==> src/rtl/pa_risc_pkg.sv <==
// Shared PA-RISC fetch types and constants: address/instruction widths, canonical NOP, PC increment.
// Every file in the fetch slice imports this package.
package pa_risc_pkg;

  localparam int ADDR_W = 8;
  localparam int INST_W = 32;

  typedef logic [ADDR_W-1:0] addr_t;
  typedef logic [INST_W-1:0] inst_t;

  localparam inst_t NOP_INST = 32'h0800_0240;
  localparam addr_t PC_INC   = 8'd4;

  // Instructions are word aligned; the low two address bits carry no meaning.
  function automatic addr_t word_align(input addr_t a);
    return {a[ADDR_W-1:2], 2'b00};
  endfunction

endpackage

==> src/rtl/fetch_stage_if.sv <==
// Fetch-stage bus: pipeline control inputs, the instruction memory port and the IF/ID outputs.
// The master modport is the fetch stage; the slave modport is its surrounding pipeline and memory.
interface fetch_stage_if;
  import pa_risc_pkg::*;

  logic  stall;
  logic  branch_taken;
  addr_t branch_target;
  logic  nullify;
  addr_t imem_addr;
  inst_t imem_inst;
  inst_t ifid_inst;
  addr_t ifid_pc;
  logic  ifid_valid;

  modport master (
    input  stall, branch_taken, branch_target, nullify, imem_inst,
    output imem_addr, ifid_inst, ifid_pc, ifid_valid
  );

  modport slave (
    output stall, branch_taken, branch_target, nullify, imem_inst,
    input  imem_addr, ifid_inst, ifid_pc, ifid_valid
  );

endinterface

==> src/rtl/fetch_stage_pc_npc_reg.sv <==
// PC/nPC pair for the delayed-branch model; a redirect loads nPC, so the delay slot is always fetched.
// Both registers hold while en is low, and branch_taken is ignored in that case.
module pc_npc_reg import pa_risc_pkg::*; #(
  parameter addr_t RESET_PC = '0
) (
  input  logic  clk,
  input  logic  reset,
  input  logic  en,
  input  logic  branch_taken,
  input  addr_t branch_target,
  output addr_t pc,
  output addr_t npc
);

  addr_t pc_q, pc_d;
  addr_t npc_q, npc_d;

  always_comb begin
    pc_d  = pc_q;
    npc_d = npc_q;
    if (en) begin
      pc_d  = npc_q;
      // The +4 wraps modulo 2^ADDR_W with no overflow indication.
      npc_d = branch_taken ? word_align(branch_target) : npc_q + PC_INC;
    end
  end

  always_ff @(posedge clk or posedge reset) begin
    if (reset) begin
      pc_q  <= RESET_PC;
      npc_q <= RESET_PC + PC_INC;
    end else begin
      pc_q  <= pc_d;
      npc_q <= npc_d;
    end
  end

  assign pc  = pc_q;
  assign npc = npc_q;

endmodule

==> src/rtl/fetch_stage.sv <==
// Instruction fetch: drives PC to instruction memory and captures word plus PC into IF/ID one edge later.
// A stall freezes PC/nPC and IF/ID, but a nullify still squashes the IF/ID word to a NOP bubble.
module fetch_stage import pa_risc_pkg::*; #(
  parameter addr_t RESET_PC = '0
) (
  input logic            clk,
  input logic            reset,
  fetch_stage_if.master  bus
);

  addr_t pc;
  addr_t npc;

  pc_npc_reg #(
    .RESET_PC (RESET_PC)
  ) u_pc_npc_reg (
    .clk           (clk),
    .reset         (reset),
    .en            (!bus.stall),
    .branch_taken  (bus.branch_taken),
    .branch_target (bus.branch_target),
    .pc            (pc),
    .npc           (npc)
  );

  assign bus.imem_addr = pc;

  inst_t ifid_inst_q, ifid_inst_d;
  addr_t ifid_pc_q, ifid_pc_d;
  logic  ifid_valid_q, ifid_valid_d;

  always_comb begin
    ifid_inst_d  = ifid_inst_q;
    ifid_pc_d    = ifid_pc_q;
    ifid_valid_d = ifid_valid_q;
    if (!bus.stall) begin
      ifid_inst_d  = bus.imem_inst;
      ifid_pc_d    = pc;
      ifid_valid_d = 1'b1;
    end
    // Squash takes effect even under stall; ifid_pc keeps its held value then.
    if (bus.nullify) begin
      ifid_inst_d  = NOP_INST;
      ifid_valid_d = 1'b0;
    end
  end

  always_ff @(posedge clk or posedge reset) begin
    if (reset) begin
      ifid_inst_q  <= NOP_INST;
      ifid_pc_q    <= '0;
      ifid_valid_q <= 1'b0;
    end else begin
      ifid_inst_q  <= ifid_inst_d;
      ifid_pc_q    <= ifid_pc_d;
      ifid_valid_q <= ifid_valid_d;
    end
  end

  assign bus.ifid_inst  = ifid_inst_q;
  assign bus.ifid_pc    = ifid_pc_q;
  assign bus.ifid_valid = ifid_valid_q;

endmodule

==> src/flat_wrapper.sv <==
// flat-port wrapper written by rule: the top's interface ports become plain ports
module fetch_stage_flat import pa_risc_pkg::*;
#(
  parameter addr_t RESET_PC = '0
)
  (clk, reset, bus_stall, bus_branch_taken, bus_branch_target, bus_nullify, bus_imem_inst, bus_imem_addr, bus_ifid_inst, bus_ifid_pc, bus_ifid_valid);
  fetch_stage_if bus_i ();
  input logic clk;
  input logic reset;
  input wire logic [$bits(bus_i.stall)-1:0] bus_stall;
  input wire logic [$bits(bus_i.branch_taken)-1:0] bus_branch_taken;
  input wire logic [$bits(bus_i.branch_target)-1:0] bus_branch_target;
  input wire logic [$bits(bus_i.nullify)-1:0] bus_nullify;
  input wire logic [$bits(bus_i.imem_inst)-1:0] bus_imem_inst;
  output wire logic [$bits(bus_i.imem_addr)-1:0] bus_imem_addr;
  output wire logic [$bits(bus_i.ifid_inst)-1:0] bus_ifid_inst;
  output wire logic [$bits(bus_i.ifid_pc)-1:0] bus_ifid_pc;
  output wire logic [$bits(bus_i.ifid_valid)-1:0] bus_ifid_valid;
  assign bus_i.stall = bus_stall;
  assign bus_i.branch_taken = bus_branch_taken;
  assign bus_i.branch_target = bus_branch_target;
  assign bus_i.nullify = bus_nullify;
  assign bus_i.imem_inst = bus_imem_inst;
  assign bus_imem_addr = bus_i.imem_addr;
  assign bus_ifid_inst = bus_i.ifid_inst;
  assign bus_ifid_pc = bus_i.ifid_pc;
  assign bus_ifid_valid = bus_i.ifid_valid;
  fetch_stage #(.RESET_PC(RESET_PC)) u_core (.clk(clk), .reset(reset), .bus(bus_i));
endmodule
==> config.mk <==
export PLATFORM = asap7
export DESIGN_NAME = fetch_stage_flat
export DESIGN_NICKNAME = d
export VERILOG_FILES = /design/src/rtl/pa_risc_pkg.sv /design/src/rtl/fetch_stage_if.sv /design/src/rtl/fetch_stage_pc_npc_reg.sv /design/src/rtl/fetch_stage.sv /design/src/flat_wrapper.sv
export SDC_FILE = /design/constraint.sdc
export NUM_CORES = 1
export LEC_CHECK = 0
export BUFFER_PORTS_ARGS = -buffer_cell BUFx2_ASAP7_75t_R
export CAP_MARGIN = 25
export CORE_UTILIZATION = 45
export CORNER = BC
export CTS_CLUSTER_SIZE = 16
export DETAILED_ROUTE_END_ITERATION = 8
export PLACE_DENSITY = 0.8
export SYNTH_ARGS = -nofsm -noshare
export SYNTH_HDL_FRONTEND = slang
export SYNTH_HIERARCHICAL = 1
export SYNTH_MINIMUM_KEEP_SIZE = 0
export SYNTH_SLANG_ARGS = --single-unit
==> constraint.sdc <==
# times in ps, capacitances in fF
create_clock -name clk -period 210 [get_ports clk]
set_clock_uncertainty 5 [all_clocks]
set_input_delay 10.5 -clock clk [delete_from_list [all_inputs] [get_ports clk]]
set_output_delay 10.5 -clock clk [all_outputs]
set_load 10 [all_outputs]
==> results of run 1 <==
## power by group through the flow
stage	clock [uW]	combinational (uW)	sequential, uW
4_1_cts	187	335	340
3_3_place_gp	0	294	347
5_1_grt	194	349	342
3_5_place_dp	0	297	348
6_report	186	336	340
2_1_floorplan	0	243	346
## metrics by stage
stage | util (%) | cell area (sq um) | cells
after floorplan | - | 41.3 | 333
after global placement | 57.0 | 48.3 | 479
after detailed placement | 57.0 | 48.3 | 479
after CTS | 65.4 | 55.4 | 574
after global routing | 65.4 | 55.4 | 574
final | 65.4 | 55.4 | 574
## final timing paths
kind | slack [ps] | from | depth (start not counted) | end
max in group asynchronous | 144 | reset | 6 | u_core/bus.ifid_inst[6]$_DFFE_PP1P_
min reg2reg | 46 | u_core/bus.ifid_valid$_DFFE_PP0P_ | 2 | u_core/bus.ifid_valid$_DFFE_PP0P_
max | 43 | u_core/u_pc_npc_reg/npc[2]$_DFFE_PP1P_ | 6 | u_core/u_pc_npc_reg/npc[4]$_DFFE_PP0P_
max reg2reg | 43 | u_core/u_pc_npc_reg/npc[2]$_DFFE_PP1P_ | 6 | u_core/u_pc_npc_reg/npc[4]$_DFFE_PP0P_
min in group asynchronous | 10 | reset | 5 | u_core/u_pc_npc_reg/pc[4]$_DFFE_PP0P_
min | 2 | bus_stall | 3 | u_core/u_pc_npc_reg/npc[5]$_DFFE_PP0P_
## metal layers
| metal | part of all wire [%] | routed length (um) | track usage [%] | vias to the layer above |
|---|---|---|---|---|
| M7 | 0 | 0 | 0 | - |
| M5 | 5.4 | 48 | 2.73 | 0 |
| M1 | - | - | - | 1237 |
| M4 | 10 | 93 | 2.76 | 50 |
| M3 | 50 | 444 | 19.1 | 195 |
| M2 | 34 | 300 | 18.4 | 1655 |
| M6 | 0 | 0 | 0 | 0 |
## final cells by class
type                    instances  area [sq um]
repair buffers                182          13.3
multi-input cells             150          14.3
fillers                       409          29.3
inverters                      59          2.68
well taps                      68          1.98
clock buffers                   6         0.598
tie cells                      55          2.41
flip-flops and latches         53          20.1
clock inverters                 1        0.0729
## flip-flops by register name, indices dropped and copies added (netlist names)
name / count
u_core/bus.ifid_pc: 8
u_core/bus.ifid_valid: 1
u_core/u_pc_npc_reg/npc: 6
u_core/u_pc_npc_reg/pc: 6
u_core/bus.ifid_inst: 32
## tightest hold or removal path, delay by kind of cell
kind / cells / cell delay, ps
AO/OA/AOI/OAI: 1 / 22
buffers and inverters: 2 / 26
## timing repair
| action | in CTS | in global routing |
|---|---|---|
| endpoints found under the hold margin | 58 | 0 |
| hold buffers | 88 | 0 |
| setup buffers | 0 | 0 |
| gates resized for setup | 0 | 0 |
==> results_dict.tcl, run 1 <==
set metrics [dict create \
    track_usage_pct 8.81 \
    numPortBuffers 89 \
    avgSynthCellArea_sq_um 0.139 \
    fp-row-count 34 \
    worst_slack_ps 42.9 \
    tightest_slew_ps 81.0 \
    synth-warning-count 34 \
    area_growth_pct 42.1 \
    drcViolationCount 0 \
    cts-root-buf "BUFx2" \
    crit_fanout 6 \
    path_buf_inv 2 \
    setup_viol 0 \
    maxCapViolations 0 \
    power.switching_fraction_pct 39.3 \
    clockBufferDepth 2 \
    finalSetupTns_ps 0 \
    fp.dieArea_sq_um 128 \
    cts_tree "built" \
    cp-start-kind "flop" \
    power_density_mw_per_mm2 15500 \
    die_y_um 11.3 \
    coreArea_sq_um 84.8 \
    drtAntennaViolNets 0 \
    final_cell_mix "BUFx2 (182), AND2x2 (66), INVx1 (55)" \
    crit_family "flip-flops" \
    status "complete, no violations" \
    p_int_uw 523 \
    finish.net_count 551 \
    maxSlewHeadroom_pct 74.7 \
    diodes 0 \
    via_count 3137 \
    path_class "reg -> reg" \
    combinationalPowerShare_pct 39.1 \
    detail_route.iter0.violations 53 \
    holdWs_ps 1.71 \
    io_pins 94 \
    vdd_ir_drop_max_v 0.00553 \
    critPathArrivalTime_ps 196 \
    cpMaxStageDelayCell "DFFASRHQNx1" \
    hold_path.class "in -> reg" \
    finalCriticalPeriod_ps 167 \
    grt_pass1_wl_mm 1.45 \
    syn_area_sq_um 39.0 \
    post_route_cells_drive_above_1_share_pct 62.1 \
    p_seq_share_pct 39.4 \
    initial_core_util_pct 46.0 \
    power.switching_uw 339 \
    period_share_pct 79.6 \
    p_total_uw 862 \
    finalHoldViolCount 0 \
    timing.fmax_ghz 5.98 \
    grt_pass1_vias 3184 \
    max_stage_delay_ps 66 \
    preCtsSetupSlack_ps 52.2 \
    grt_max_degree 44 \
    dpl.hpwl_um 581 \
    routed_wl_um 887 \
    setup.worst_path.end_class "flop" \
    power.leakage_uw 0.0280 \
    firstDrtPassIters 3 \
    slew_viol_final 0 \
    p_clk_share_pct 21.5 \
    numCtsBuffers 5 \
    rsz0062_at_grt "false" \
    wl_per_cell_um 1.55 \
    cts_max_level 2 \
    clkLatencyLatePin_ps 43 \
    final_common_cell "BUFx2" \
    gp_congestion 0.506 \
    vias_per_cell 5.47 \
    synth_cells 281 \
    die_w_um 11.3 \
    overflow 0 \
    cts.reportedPaths.clkPinSlew_ps 35 \
    path_cells "NOR2x2 -> AND2x2 -> AO22x1 -> BUFx2 -> AO22x1 -> BUFx2" \
    worstPathRequired_ps 239 \
    cts.sinks 53 \
]
No activity file was read; power rests on OpenSTA's default activity.
==> run 2: changes to the inputs <==
--- a/config.mk
+++ b/config.mk
@@ -11,7 +11,7 @@
 export CORNER = BC
 export CTS_CLUSTER_SIZE = 16
 export DETAILED_ROUTE_END_ITERATION = 8
-export PLACE_DENSITY = 0.8
+export PLACE_DENSITY = 0.83
 export SYNTH_ARGS = -nofsm -noshare
 export SYNTH_HDL_FRONTEND = slang
 export SYNTH_HIERARCHICAL = 1
==> constraint.sdc (replaced) <==
# times in ps, capacitances in fF
create_clock -name clk -period 150 [get_ports clk]
set_clock_uncertainty 5 [all_clocks]
set_input_delay 7.5 -clock clk [delete_from_list [all_inputs] [get_ports clk]]
set_output_delay 7.5 -clock clk [all_outputs]
set_load 10 [all_outputs]
==> run 2 against run 1 <==
  * The flow now finishes with violations (negative setup slack)
  * Sequential share of layout area is 0.87 points lower
  * Total power grew 43%
  * Routed wire length is 0.34% lower
==> results_dict.tcl, run 2 (same netlist as run 1, synthesis figures left out) <==
set metrics [dict create \
    status "finished with violations" \
    violations "negative setup slack" \
    regToRegSetupSlack_ps -2 \
    regToRegStartpoint "u_core/u_pc_npc_reg/npc[2]$_DFFE_PP1P_" \
    diodes 0 \
    regToRegEndpoint "u_core/u_pc_npc_reg/npc[7]$_DFFE_PP0P_" \
    gp_congestion 0.503 \
    setup_viol 2 \
    finish.net_count 565 \
    worstPathRequired_ps 179 \
    cts_max_level 2 \
    slew_viol_final 0 \
    cts-root-buf "BUFx2" \
    top_layer "M5" \
    detail_route.iter0.violations 74 \
    area_growth_pct 45.6 \
    initial_core_util_pct 46.0 \
    vias_per_cell 5.47 \
    cts_tree "built" \
    drtAntennaViolNets 0 \
    hold_depth 5 \
    tightest_slew_ps 76.7 \
    largest_reg_flops 32 \
    m4_length_um 91 \
    die_y_um 11.3 \
    combinationalPowerShare_pct 39.9 \
    coreArea_sq_um 84.8 \
    routed_wl_um 884 \
    cts.reportedPaths.clkPinSlew_ps 38 \
    via_count 3219 \
    fp.dieArea_sq_um 128 \
    maxCapViolations 0 \
    fp-row-count 34 \
    drcViolationCount 0 \
    overflow 0 \
    cp-start-kind "flop" \
    worst_slack_ps -1.92 \
    numPortBuffers 89 \
    die_w_um 11.3 \
    holdWs_ps 4.79 \
    critPathArrivalTime_ps 181 \
    place_area_sq_um 49.1 \
    finalHoldViolCount 0 \
    rsz0062_at_grt "true" \
    path_class "reg -> reg" \
    power.switching_fraction_pct 39.2 \
    power.switching_uw 484 \
    hold_path_startpoint "bus_imem_inst[8]" \
    vdd_ir_drop_max_v 0.00599 \
    p_clk_share_pct 21.8 \
    p_int_uw 750 \
    setup.worst_path.end_class "flop" \
    m2Wirelength_um 310 \
    cts.sinks 53 \
    final_area_sq_um 56.8 \
    grt_pass1_wl_mm 1.45 \
    clkLatencyLatePin_ps 43 \
    dpl.cell_count 486 \
    power_density_mw_per_mm2 21700 \
    period_share_pct 101 \
    firstDrtPassIters 4 \
    final_cells 589 \
    whs_endpoint "u_core/bus.ifid_inst[8]$_DFFE_PP0P_" \
    r2r_cells 4 \
    utilization_pct 67.0 \
    timing.fmax_ghz 6.58 \
    io_pins 94 \
    final_cell_mix "BUFx2 (186), AND2x2 (66), INVx1 (54)" \
    hold_path.class "in -> reg" \
    wl_m3_um 439 \
    dpl.hpwl_um 593 \
    final_common_cell "BUFx2" \
    grt_max_degree 44 \
    grt_pass1_vias 3279 \
    clockBufferDepth 2 \
    numCtsBuffers 5 \
    wl_per_cell_um 1.50 \
    power.leakage_uw 0.0291 \
    post_route_cells_drive_above_1_share_pct 63.3 \
    p_seq_share_pct 38.2 \
    finalCriticalPeriod_ps 152 \
    track_usage_pct 8.86 \
    maxSlewHeadroom_pct 76.0 \
    crit_fanout 4 \
]
==> run 2: changes by cell type in the layout (fill, tap and decap cells not counted), sizes merged <==
cell,previous run,this run
BUF,188,202
INV,60,61
==> run 2: layout make-up <==
type / instances / area, sq um
Timing Repair Buffer: 196 / 14.6
Tap cell: 68 / 1.98
Sequential cell: 53 / 20.1
Multi-Input combinational cell: 150 / 14.3
Fill cell: 412 / 28.0
Tie cell: 55 / 2.41
Clock inverter: 2 / 0.146
Inverter: 59 / 2.70
Clock buffer: 6 / 0.598
==> run 2: metrics by stage <==
step | power, uW | TNS [ps] | worst slack (ps)
5_1_grt | 1270 | -9.94 | -4.42
2_1_floorplan | 824 | -0.621 | -0.621
6_report | 1230 | -3.42 | -1.92
3_3_place_gp | 909 | 0 | 2.83
4_1_cts | 1230 | -3.61 | -2.40
3_5_place_dp | 914 | 0 | 0.123
==> run 2: power groups by stage <==
| stage | clock network, uW | registers [uW] | logic (uW) |
|---|---|---|---|
| after floorplan | 0 | 484 | 340 |
| after global placement | 0 | 483 | 426 |
| after detailed placement | 0 | 485 | 429 |
| after CTS | 274 | 473 | 485 |
| after global routing | 285 | 475 | 510 |
| final | 269 | 472 | 493 |
==> run 2: worst max path at each step <==
stage,endpoint,slack (ps),startpoint
finish,u_core/u_pc_npc_reg/npc[7]$_DFFE_PP0P_,-2,u_core/u_pc_npc_reg/npc[2]$_DFFE_PP1P_
CTS,u_core/u_pc_npc_reg/npc[7]$_DFFE_PP0P_,-2,u_core/u_pc_npc_reg/npc[2]$_DFFE_PP1P_
global route,u_core/u_pc_npc_reg/npc[7]$_DFFE_PP0P_,-4,u_core/u_pc_npc_reg/npc[2]$_DFFE_PP1P_
detailed placement,u_core/u_pc_npc_reg/npc[7]$_DFFE_PP0P_,0.1,u_core/u_pc_npc_reg/npc[3]$_DFFE_PP0P_
global placement,u_core/u_pc_npc_reg/npc[7]$_DFFE_PP0P_,3,u_core/u_pc_npc_reg/npc[2]$_DFFE_PP1P_
floorplan,u_core/u_pc_npc_reg/npc[7]$_DFFE_PP0P_,-0.6,u_core/u_pc_npc_reg/npc[2]$_DFFE_PP1P_
==> run 2: layer usage <==
metal,GRT usage [%],vias up
M7,0,-
M6,0,0
M5,3.00,0
M4,2.44,50
M3,19.1,195
M2,18.8,1708
M1,-,1266
==> run 2: repair_timing <==
item	in CTS	in global routing
gates resized for setup	1	0
setup endpoints to repair	3	5
hold buffers	91	1
pin swaps	1	1
endpoints found under the hold margin	75	1
setup buffers	1	2
==> run 2: worst max-delay path: stages, from the launching register on <==
cell,delay (ps)
DFFASRHQNx1,59
NOR2x2,12
AND4x2,30
AND4x1,23
OR3x2,13
==> run 3: changes to the inputs <==
--- a/config.mk
+++ b/config.mk
@@ -12,6 +12,7 @@
 export CTS_CLUSTER_SIZE = 16
 export DETAILED_ROUTE_END_ITERATION = 8
 export PLACE_DENSITY = 0.83
+export SETUP_SLACK_MARGIN = 30.0
 export SYNTH_ARGS = -nofsm -noshare
 export SYNTH_HDL_FRONTEND = slang
 export SYNTH_HIERARCHICAL = 1
==> run 3 against run 2 <==
  * Highest routed layer unchanged
  * Global-route usage increased by 1.4 points
  * Flip-flop and latch count did not move
  * Largest cell class is now non-clock buffers
  * Register-to-register slack improved by 3 ps
  * First-iteration DRC count shrank 30%
  * Sequential power up 1%
  * Setup slack improved by 2.9 ps
  * The run now ends clean
  * Clock power is 12% lower
  * Final area rose by 11%
==> results_dict.tcl, run 3 (same netlist as run 1, synthesis figures left out) <==
set metrics [dict create \
    p_int_uw 801 \
    io_pins 94 \
    maxSlewHeadroom_pct 70.0 \
    p_total_uw 1320 \
    finish.net_count 590 \
    worst_slack_ps 0.990 \
    wl_per_cell_um 1.74 \
    power.switching_fraction_pct 39.4 \
    routed_wl_mm 1.07 \
    cts_max_level 2 \
    crit_start "u_core/u_pc_npc_reg/npc[2]$_DFFE_PP1P_" \
    track_usage_pct 10.2 \
    maxCapViolations 0 \
    cp-start-kind "flop" \
    cts_tree "built" \
    cts.sinks 53 \
    finalCriticalPeriod_ps 149 \
    grt_pass1_vias 3414 \
    coreArea_sq_um 84.8 \
    fp-row-count 34 \
    clockBufferDepth 2 \
    critPathArrivalTime_ps 179 \
    setup_viol 0 \
    die_y_um 11.3 \
    combinationalPowerShare_pct 45.7 \
    period_share_pct 99.3 \
    status "complete, no violations" \
    fill_cells 335 \
    post_route_cells_drive_above_1_share_pct 73.3 \
    path_class "reg -> reg" \
    firstDrtPassIters 3 \
    via_count 3429 \
    timing.fmax_ghz 6.71 \
    regToRegStartpoint "u_core/u_pc_npc_reg/npc[2]$_DFFE_PP1P_" \
    crit_fanout 4 \
    power.leakage_uw 0.0366 \
    fp.dieArea_sq_um 128 \
    cts-root-buf "BUFx2" \
    area_growth_pct 61.9 \
    power.switching_uw 522 \
    initial_core_util_pct 46.0 \
    regToRegEndpoint "u_core/u_pc_npc_reg/npc[7]$_DFFE_PP0P_" \
    slew_viol_final 0 \
    drtAntennaViolNets 0 \
    hold_path.class "in -> reg" \
    overflow 0 \
    vdd_ir_drop_max_v 0.00763 \
    numCtsBuffers 5 \
    preCtsSetupSlack_ps 2.63 \
    regToRegSetupSlack_ps 1 \
    dpl.hpwl_um 583 \
    drcViolationCount 0 \
    detail_route.iter0.violations 52 \
    p_clk_share_pct 18.0 \
    vias_per_cell 5.58 \
    finalHoldViolCount 0 \
    cpMaxStageDelayCell "DFFASRHQNx1" \
    largest_reg_flops 32 \
    max_stage_delay_ps 58 \
    final_cell_mix "BUFx2 (135), AND2x2 (65), DFFASRHQNx1 (53), TIEHIx1 (53), BUFx6f (50)" \
    final_common_cell "BUFx2" \
    cts.reportedPaths.clkPinSlew_ps 36 \
    grt_max_degree 44 \
    utilization_pct 74.5 \
    diodes 0 \
    r2r_cells 4 \
    gp_congestion 0.510 \
    worstPathRequired_ps 180 \
    endpoint "u_core/u_pc_npc_reg/npc[7]$_DFFE_PP0P_" \
    tightest_slew_ps 95.9 \
    grt_pass1_wl_mm 1.65 \
    rsz0062_at_grt "true" \
    path_cells "NOR2x2 -> AND4x2 -> AND4x1 -> OR3x2" \
    power_density_mw_per_mm2 20900 \
    clkLatencyLatePin_ps 43 \
    die_w_um 11.3 \
    numPortBuffers 89 \
    setup.worst_path.end_class "flop" \
    p_seq_share_pct 36.3 \
]
-- run 3: cell count changes in the layout (fill, tap and decap cells not counted), moves of 2 or more --
cell	change
BUFx6f	+48
INVx1	-45
BUFx3	+29
BUFx2	-51
INVx3	-2
INVx2	+45
-- run 3: layout make-up --
cell class / instances / area, sq um / area share [%]
tap: 68 / 1.98 / 3.14
timing repair buffer: 221 / 20.4 / 32.2
inverter: 59 / 3.38 / 5.36
multi-input combinational: 150 / 14.3 / 22.7
clock inverter: 2 / 0.175 / 0.277
sequential: 53 / 20.1 / 31.8
tie: 55 / 2.41 / 3.81
clock buffer: 6 / 0.437 / 0.693
-- run 3: worst min-delay path by stage --
stage / start / to / slack (ps) / depth (start not counted)
after floorplan: bus_nullify / u_core/bus.ifid_inst[27]$_DFFE_PP1P_ / 4 / 1
after detailed placement: bus_nullify / u_core/bus.ifid_inst[6]$_DFFE_PP1P_ / 21 / 2
after global routing: bus_branch_target[6] / u_core/u_pc_npc_reg/npc[6]$_DFFE_PP0P_ / 1 / 5
after global placement: bus_nullify / u_core/bus.ifid_inst[6]$_DFFE_PP1P_ / 20 / 2
after CTS: bus_branch_taken / u_core/u_pc_npc_reg/npc[5]$_DFFE_PP0P_ / 1 / 4
final: bus_stall / u_core/u_pc_npc_reg/pc[7]$_DFFE_PP0P_ / 3 / 4
-- run 3: through the flow --
step | area (sq um) | hold WS (ps) | cells | TNS [ps]
detailed placement | 49.7 | 21.0 | 486 | 0
floorplan | 42.3 | 3.81 | 333 | -0.458
global route | 63.2 | 1.15 | 614 | -0.904
global placement | 49.7 | 20.4 | 486 | 0
finish | 63.2 | 3.13 | 614 | 0
CTS | 61.4 | 1.47 | 595 | 0
-- run 3: power groups by stage --
stage	combinational (uW)	sequential, uW	clock (uW)
after global placement	434	488	0
after CTS	575	479	240
after floorplan	348	490	0
final	604	479	238
after global routing	622	482	251
after detailed placement	437	489	0
-- run 3: timing repair --
item,in CTS,in global routing
endpoints found under the setup margin,53,54
setup buffers,13,19
hold buffers,88,0
hold endpoints to repair,79,0
gates resized for setup,148,4
pin swaps,3,2
-- run 3: layer usage --
metal	GRT usage [%]	routed length [um]	up-vias
M1	-	-	1316
M2	20.1	330	1801
M3	23.8	578	255
M4	2.60	107	57
M5	3.06	51	0
M6	0	0	0
M7	0	0	-
-- run 3: worst max-delay path, delay by kind of cell, from the launching register on --
family           cells  cell delay (ps)
and+or+nand+nor      4               77
DFF                  1               58
